$ cat src/rtl/stepper_move_sequencer.sv
`default_nettype none
// +----------------------------------------------------------------------------+
// | Module   : stepper_move_sequencer                                          |
// | Purpose  : Avalon-controlled trapezoidal stepper mover with a target FIFO. |
// | Revision : 1.0                                                             |
// +----------------------------------------------------------------------------+

module stepper_move_sequencer #(
  parameter int CLOCK_FREQ_HZ     = 50_000_000,
  parameter int MIN_FREQ_HZ       = 100,
  parameter int RAMP_TICK_CYCLES  = 50_000,
  parameter int STEP_PULSE_CYCLES = 100,
  parameter int DIR_SETUP_CYCLES  = 250,
  parameter int FIFO_DEPTH        = 4
) (
  input  logic               clk,
  input  logic               reset,
  input  logic               write,
  input  logic               read,
  input  logic [3:0]         address,
  input  logic signed [31:0] writedata,
  output logic signed [31:0] readdata,
  output logic               step,
  output logic               dir,
  output logic               enable,
  output logic               busy
);

  localparam int          c_MAX_CLAMP  = CLOCK_FREQ_HZ / (2 * STEP_PULSE_CYCLES);
  localparam int          c_PTR_W      = (FIFO_DEPTH > 1) ? $clog2(FIFO_DEPTH) : 1;
  localparam int          c_CNT_W      = $clog2(FIFO_DEPTH + 1);
  localparam logic [31:0] c_CLK        = 32'(CLOCK_FREQ_HZ);
  localparam logic [31:0] c_MIN        = 32'(MIN_FREQ_HZ);
  localparam logic [31:0] c_MAXF       = 32'(c_MAX_CLAMP);
  localparam logic [31:0] c_TICK_LAST  = 32'(RAMP_TICK_CYCLES - 1);
  localparam logic [31:0] c_PULSE_LAST = 32'(STEP_PULSE_CYCLES - 1);
  localparam logic [31:0] c_SETUP      = 32'(DIR_SETUP_CYCLES);
  localparam logic [c_PTR_W-1:0] c_PTR_LAST = c_PTR_W'(FIFO_DEPTH - 1);
  localparam logic [c_CNT_W-1:0] c_CNT_FULL = c_CNT_W'(FIFO_DEPTH);

  typedef enum logic [2:0] {
    S_IDLE   = 3'd0,
    S_LOAD   = 3'd1,
    S_ACCEL  = 3'd2,
    S_CRUISE = 3'd3,
    S_DECEL  = 3'd4
  } state_t;

  state_t              r_state;
  logic signed [31:0]  r_fifo [FIFO_DEPTH];
  logic [c_PTR_W-1:0]  r_wr_ptr;
  logic [c_PTR_W-1:0]  r_rd_ptr;
  logic [c_CNT_W-1:0]  r_count;
  logic                r_overflow;
  logic [31:0]         r_max_freq;
  logic [31:0]         r_accel;
  logic signed [31:0]  r_position;
  logic signed [31:0]  r_target;
  logic [31:0]         r_freq;
  logic [32:0]         r_acc;
  logic [31:0]         r_remaining;
  logic [31:0]         r_ramp_steps;
  logic [31:0]         r_tick_cnt;
  logic [31:0]         r_setup_cnt;
  logic [31:0]         r_pulse_cnt;
  logic                r_load_init;

  logic                w_abort;
  logic                w_status_wr;
  logic                w_push_req;
  logic                w_fifo_full;
  logic                w_pop;
  logic                w_push;
  logic                w_overflow_set;
  logic [31:0]         w_max_clamped;
  logic signed [31:0]  w_delta;
  logic [31:0]         w_delta_abs;
  logic [32:0]         w_acc_sum;
  logic                w_running;
  logic                w_step_fire;
  logic                w_tick;
  logic [32:0]         w_freq_up;
  logic [31:0]         w_freq_up_sat;
  logic [32:0]         w_freq_floor;
  logic [31:0]         w_freq_dn;
  logic [31:0]         w_freq_cap;
  logic [2:0]          w_cnt3;
  logic [2:0]          w_state_bits;

  function automatic logic [c_PTR_W-1:0] ptr_next(input logic [c_PTR_W-1:0] p);
    if (p == c_PTR_LAST) return '0;
    return p + c_PTR_W'(1);
  endfunction

  // Abort wins over everything in the same cycle, including a push.
  assign w_status_wr    = write && (address == 4'h3);
  assign w_abort        = w_status_wr && writedata[0];
  assign w_push_req     = write && (address == 4'h0);
  assign w_fifo_full    = (r_count == c_CNT_FULL);
  assign w_pop          = (r_state == S_IDLE) && (r_count != '0) && !w_abort;
  assign w_push         = w_push_req && !w_abort && (!w_fifo_full || w_pop);
  assign w_overflow_set = w_push_req && !w_abort && w_fifo_full && !w_pop;

  always_comb begin
    w_max_clamped = 32'(writedata);
    if (writedata < MIN_FREQ_HZ)
      w_max_clamped = c_MIN;
    else if (writedata > c_MAX_CLAMP)
      w_max_clamped = c_MAXF;
  end

  assign w_delta     = r_target - r_position;
  assign w_delta_abs = w_delta[31] ? 32'(-w_delta) : 32'(w_delta);

  assign w_running   = (r_state == S_ACCEL) || (r_state == S_CRUISE) || (r_state == S_DECEL);
  assign w_acc_sum   = r_acc + {1'b0, r_freq};
  assign w_step_fire = w_running && (r_remaining != '0) && (w_acc_sum >= {1'b0, c_CLK});
  assign w_tick      = (r_tick_cnt == c_TICK_LAST);

  assign w_freq_up     = {1'b0, r_freq} + {1'b0, r_accel};
  assign w_freq_up_sat = (w_freq_up >= {1'b0, r_max_freq}) ? r_max_freq : w_freq_up[31:0];
  assign w_freq_floor  = {1'b0, c_MIN} + {1'b0, r_accel};
  assign w_freq_dn     = ({1'b0, r_freq} >= w_freq_floor) ? (r_freq - r_accel) : c_MIN;
  assign w_freq_cap    = (r_freq > r_max_freq) ? r_max_freq : r_freq;

  assign w_cnt3       = (r_count > c_CNT_W'(7)) ? 3'd7 : 3'(r_count);
  assign w_state_bits = r_state;

  always_comb begin
    readdata = '0;
    case (address)
      4'h0:    readdata = r_target;
      4'h1:    readdata = $signed(r_max_freq);
      4'h2:    readdata = $signed(r_accel);
      4'h3:    readdata = $signed({24'd0, w_state_bits, r_overflow, busy, w_cnt3});
      4'h4:    readdata = r_position;
      default: readdata = '0;
    endcase
  end

  always_ff @(posedge clk) begin
    if (w_push) r_fifo[r_wr_ptr] <= writedata;
  end

  always_ff @(posedge clk) begin
    if (!reset) begin
      r_state      <= S_IDLE;
      r_wr_ptr     <= '0;
      r_rd_ptr     <= '0;
      r_count      <= '0;
      r_overflow   <= 1'b0;
      r_max_freq   <= 32'd10_000;
      r_accel      <= 32'd100;
      r_position   <= '0;
      r_target     <= '0;
      r_freq       <= '0;
      r_acc        <= '0;
      r_remaining  <= '0;
      r_ramp_steps <= '0;
      r_tick_cnt   <= '0;
      r_setup_cnt  <= '0;
      r_pulse_cnt  <= '0;
      r_load_init  <= 1'b0;
      step         <= 1'b0;
      dir          <= 1'b0;
      enable       <= 1'b0;
      busy         <= 1'b0;
    end else begin
      r_tick_cnt <= w_tick ? '0 : r_tick_cnt + 32'd1;

      if (w_push) r_wr_ptr <= ptr_next(r_wr_ptr);
      if (w_pop)  r_rd_ptr <= ptr_next(r_rd_ptr);
      case ({w_push, w_pop})
        2'b10:   r_count <= r_count + c_CNT_W'(1);
        2'b01:   r_count <= r_count - c_CNT_W'(1);
        default: ;
      endcase

      if (w_overflow_set)
        r_overflow <= 1'b1;
      else if (w_status_wr && writedata[1])
        r_overflow <= 1'b0;

      if (write && (address == 4'h1)) r_max_freq <= w_max_clamped;
      if (write && (address == 4'h2)) r_accel    <= writedata;
      if (write && (address == 4'h4) && (r_state == S_IDLE)) r_position <= writedata;

      if (r_pulse_cnt != '0)
        r_pulse_cnt <= r_pulse_cnt - 32'd1;
      else
        step <= 1'b0;

      case (r_state)
        S_IDLE: begin
          if (w_pop) begin
            r_target    <= r_fifo[r_rd_ptr];
            r_load_init <= 1'b1;
            r_state     <= S_LOAD;
            busy        <= 1'b1;
            enable      <= 1'b1;
          end
        end

        S_LOAD: begin
          if (r_load_init) begin
            r_load_init <= 1'b0;
            if (w_delta == '0) begin
              r_state <= S_IDLE;
              busy    <= 1'b0;
              enable  <= 1'b0;
            end else begin
              dir          <= !w_delta[31];
              r_remaining  <= w_delta_abs;
              r_freq       <= c_MIN;
              r_ramp_steps <= '0;
              r_acc        <= '0;
              r_setup_cnt  <= c_SETUP;
            end
          end else if (r_setup_cnt == '0) begin
            r_state    <= S_ACCEL;
            r_tick_cnt <= '0;
          end else begin
            r_setup_cnt <= r_setup_cnt - 32'd1;
          end
        end

        S_ACCEL, S_CRUISE, S_DECEL: begin
          // Phase accumulator: one step each time the running sum crosses the clock rate.
          if (w_step_fire) begin
            r_acc       <= w_acc_sum - {1'b0, c_CLK};
            r_remaining <= r_remaining - 32'd1;
            r_position  <= dir ? r_position + 32'sd1 : r_position - 32'sd1;
            step        <= 1'b1;
            r_pulse_cnt <= c_PULSE_LAST;
            if (r_state == S_ACCEL) r_ramp_steps <= r_ramp_steps + 32'd1;
          end else if (r_remaining != '0) begin
            r_acc <= w_acc_sum;
          end

          if (r_state == S_DECEL) begin
            if (w_tick) r_freq <= w_freq_dn;
            if (r_remaining == '0) begin
              r_state <= S_IDLE;
              busy    <= 1'b0;
              enable  <= 1'b0;
            end
          end else begin
            if (w_tick) r_freq <= (r_state == S_ACCEL) ? w_freq_up_sat : w_freq_cap;
            if (r_remaining <= r_ramp_steps)
              r_state <= S_DECEL;
            else if ((r_state == S_ACCEL) && (r_freq == r_max_freq))
              r_state <= S_CRUISE;
          end
        end

        default: r_state <= S_IDLE;
      endcase

      if (w_abort) begin
        r_state     <= S_IDLE;
        r_wr_ptr    <= '0;
        r_rd_ptr    <= '0;
        r_count     <= '0;
        r_freq      <= '0;
        r_acc       <= '0;
        r_remaining <= '0;
        r_pulse_cnt <= '0;
        r_load_init <= 1'b0;
        step        <= 1'b0;
        busy        <= 1'b0;
        enable      <= 1'b0;
      end
    end
  end

endmodule

`default_nettype wire

$ cat config.mk
export PLATFORM = ihp-sg13g2
export DESIGN_NAME = stepper_move_sequencer
export DESIGN_NICKNAME = d
export VERILOG_FILES = /design/src/rtl/stepper_move_sequencer.sv
export SDC_FILE = /design/constraint.sdc
export NUM_CORES = 2
export LEC_CHECK = 0
export BUFFER_PORTS_ARGS = -buffer_cell sg13g2_buf_4
export CORE_MARGIN = 20
export CORE_UTILIZATION = 55
export CTS_CLUSTER_DIAMETER = 50
export DETAILED_ROUTE_END_ITERATION = 8
export PLACE_DENSITY_LB_ADDON = 0.05
export SYNTH_ARGS = -nofsm -noshare
export SYNTH_HDL_FRONTEND = slang
export SYNTH_SLANG_ARGS = --single-unit
$ cat constraint.sdc
create_clock -name clk -period 5.29 [get_ports clk]
set_input_delay 1.058 -clock clk [delete_from_list [all_inputs] [get_ports clk]]
set_output_delay 1.058 -clock clk [all_outputs]
set_load 0.01 [all_outputs]
==> qor.yml <==
clocking:
  clock_latency_ns: 0.35
  hold_buffers: 0
  cts_tree: "built"
  cts_setup_buffers: 0
  cts_buffer_depth: 3
  htree_num_levels: 4
  root_buffer: "buf_16"
  cts.sinks: 482
  cts_inserted_buffers: 103
  cts_resized: 0
  path_clk_slew_ns: 0.02
sta:
  setup_viol: 0
  drv_slew: 0
  fmax_mhz: 220
  fin_crit_ns: 4.54
  rsz0062_at_grt: "no"
  max_slew_margin: 0.641
  skew_ns: 0.0127
  worst_slew_pin_slew_ns: 0.900
  tns_ns: 0
  hold_viol: 0
  fin_crit_sh: 0.859
  fanout_violations: 1
cells_and_area:
  fin_cells: 5416
  area_growth_pct: 10.4
  fin_area_sq_mm: 0.0759
  antenna_cells: 0
  drive_gt1_frac: 0.0517
  nNetsFinal: 5393
floorplan:
  std_cell_rows: 92
  initial_utilization: 0.559
  num_tap_cells: 0
  die_h_um: 394
  die_w_um: 394
  ios: 76
  core-area_sq_mm: 0.123
  dieArea_sq_mm: 0.155
pwr:
  powerDensity_mw_per_mm2: 181
  switchingPower_mw: 3.55
  internal-power_mw: 10.2
  finalPower_mw: 13.8
  p_seq_frac: 0.405
  ir_worst_vdd_uv: 14800
  leakagePower_nw: 3320
  pwr-share-clk: 0.363
  comb_power_share: 0.232
  p_sw_frac: 0.258
setup_path:
  cp_data_arrival_time_ns: 4.77
  path_class: "flip-flop to flip-flop"
  end_kind: "flip-flop"
  critPathRequiredTime_ns: 5.52
  cp-start-kind: "flip-flop"
  worstPathMaxFanout: 8
drt:
  metal4_length_um: 6120
  wl_per_cell_um: 26.8
  drc: 0
  drtPass1Iterations: 5
  wl_um: 145000
  drt-metal2-wl_um: 71700
  wl_metal3_um: 66900
  vias: 34300
  vias_per_cell: 6.33
  drt-initial-drc-count: 2284
  ant_nets: 0
placement:
  place_area_sq_mm: 0.0698
  hpwlAfterDp_um: 116000
  dp.cells: 5248
  io_buffers: 74
  place_congestion: 0.507
synth:
  ys_seq_area_frac: 0.344
  yosysTopAreaCellShare: 0.344
  synth_area_per_cell_sq_um: 13.6
  synth_seq_cells: 482
  synth_cells: 5036
  synth_area_sq_mm: 0.0687
  yosysTopAreaCell: "dfrbpq_1"
  ys_top_cells_by_area: "dfrbpq_1 34%, buf_1 5.5%, o21ai_1 5.3%"
  yosys_warnings: 1
  ys_types: 40
global_route:
  grt_max_degree: 17
  grt_overflow: 0
  antenna_found_initial: 1
  grt_pass1_wl_um: 224000
  grt_pass1_vias: 33700
  grt_usage: 0.119
status:
  status: "complete, but fails checks"
  violations: "fanout limit"
worst_hold_path:
  hold_path.class: "flip-flop to flip-flop"
run:
  maxCapViolCount: 0
[worst max-delay path: stages (launching register included)]
cell and delay, ns:
dfrbpq_1 0.24, buf_1 0.20, nand2b_1 0.12, a21oi_1 0.09, a221oi_1 0.11, o21ai_1 0.31
a21oi_1 0.17, a221oi_1 0.24, nand4_1 0.33, a21o_1 0.27, o21ai_1 0.22, a221oi_1 0.08
or3_1 0.21, or4_1 0.28, or4_1 0.38, nand2_2 0.19, buf_1 0.20, nand2_2 0.09
nor2_2 0.22, buf_1 0.27, a22oi_1 0.13, inv_1 0.04
[layout make-up]
class | count | area, sq um
Clock inverter | 33 | 245
Clock buffer | 135 | 5860
Multi-Input combinational cell | 3642 | 37800
Tie cell | 482 | 3500
Inverter | 194 | 1060
Sequential cell | 482 | 23600
Timing Repair Buffer | 448 | 3810
Fill cell | 6650 | 47000
[cells in the final DEF, fill, tap and decap left out, types with 32 or more instances in the layout]
| cell type | n |
|---|---|
| mux2_1 | 164 |
| a21oi_1 | 381 |
| and2_1 | 99 |
| buf_4 | 75 |
| nor3_1 | 134 |
| xnor2_1 | 205 |
| buf_16 | 123 |
| nor2b_1 | 97 |
| nand2_1 | 490 |
| dfrbpq_1 | 482 |
| nand4_1 | 60 |
| a22oi_1 | 197 |
| nand3_1 | 195 |
| a221oi_1 | 96 |
| o21ai_1 | 398 |
| nand2b_1 | 166 |
| a21o_1 | 82 |
| inv_1 | 205 |
| xor2_1 | 100 |
| mux4_1 | 32 |
| buf_1 | 364 |
| tiehi | 482 |
| nand3b_1 | 45 |
| nor2_1 | 441 |
| nor4_1 | 53 |
| or2_1 | 49 |
| or4_1 | 37 |
| and3_1 | 36 |
[worst paths after layout]
kind / startpoint / endpoint / slack, ns / depth (start not counted)
max: r_position[3] / r_acc[26] / 0.75 / 21
min: r_pulse_cnt[31] / r_pulse_cnt[31] / 0.28 / 1
min reg2reg: r_pulse_cnt[31] / r_pulse_cnt[31] / 0.28 / 1
max reg2reg: r_position[3] / r_acc[26] / 0.75 / 21
[registers in the layout (all words and copies together) (netlist names)]
register / cells
r_setup_cnt: 32
r_rd_ptr: 2
r_overflow: 1
r_accel: 32
r_fifo: 128
r_load_init: 1
r_wr_ptr: 2
r_remaining: 32
r_target: 32
r_ramp_steps: 32
dir: 1
step: 1
r_tick_cnt: 32
r_freq: 32
r_position: 32
r_pulse_cnt: 32
r_state: 3
r_max_freq: 18
r_count: 3
busy: 1
r_acc: 33
[stage by stage]
stage | hold slack [ns] | setup WS (ns) | util
floorplan | 0.261 | 1.98 | -
global placement | 0.274 | 0.868 | 0.568
global route | 0.296 | 0.405 | 0.617
finish | 0.278 | 0.746 | 0.617
CTS | 0.285 | 0.788 | 0.617
detailed placement | 0.278 | 0.789 | 0.568
[cells by family (layout without fill, tap and decap cells)]
group / count (synthesis) / after routing / synth area share
simple gates: 1981 / 1981 / 0.253
flops: 482 / 482 / 0.344
other cells: 1 / 482 / 0.000106
compound gates: 1160 / 1160 / 0.171
mux: 196 / 196 / 0.0610
xor+xnor: 305 / 305 / 0.0644
buf+inv: 911 / 810 / 0.107
[synthesized netlist by cell type, drive strengths merged]
cell and instances:
nand2b 168, or4 37, o21ai 398, or3 26, nand3b 45, nand4 60, mux2 164, tiehi 1
or2 49, dfrbpq 482, mux4 32, xor2 100, inv 194, nor4 63, buf 717, xnor2 205
nor2b 99, and3 36, and2 99, nand2 494, a21oi 387, nor3 143, nand3 195, a22oi 197
a221oi 96, and4 20, nor2 447, a21o 82
[layer usage]
layer | share of wire | up-vias | track usage
Metal1 | - | 17700 | -
Metal5 | 0.0042 | - | 0.000922
Metal4 | 0.042 | 45 | 0.000785
Metal2 | 0.49 | 15600 | 0.282
Metal3 | 0.46 | 975 | 0.202
[power by group through the flow]
| stage | registers (mW) | logic [mW] | clock network, mW |
|---|---|---|---|
| after CTS | 5.57 | 3.19 | 5.03 |
| after floorplan | 5.45 | 2.42 | 0 |
| after detailed placement | 5.61 | 3.18 | 0 |
| after global placement | 5.60 | 3.14 | 0 |
| final | 5.57 | 3.19 | 4.99 |
| after global routing | 5.60 | 3.51 | 5.18 |
Power figures use the tool's default switching activity.
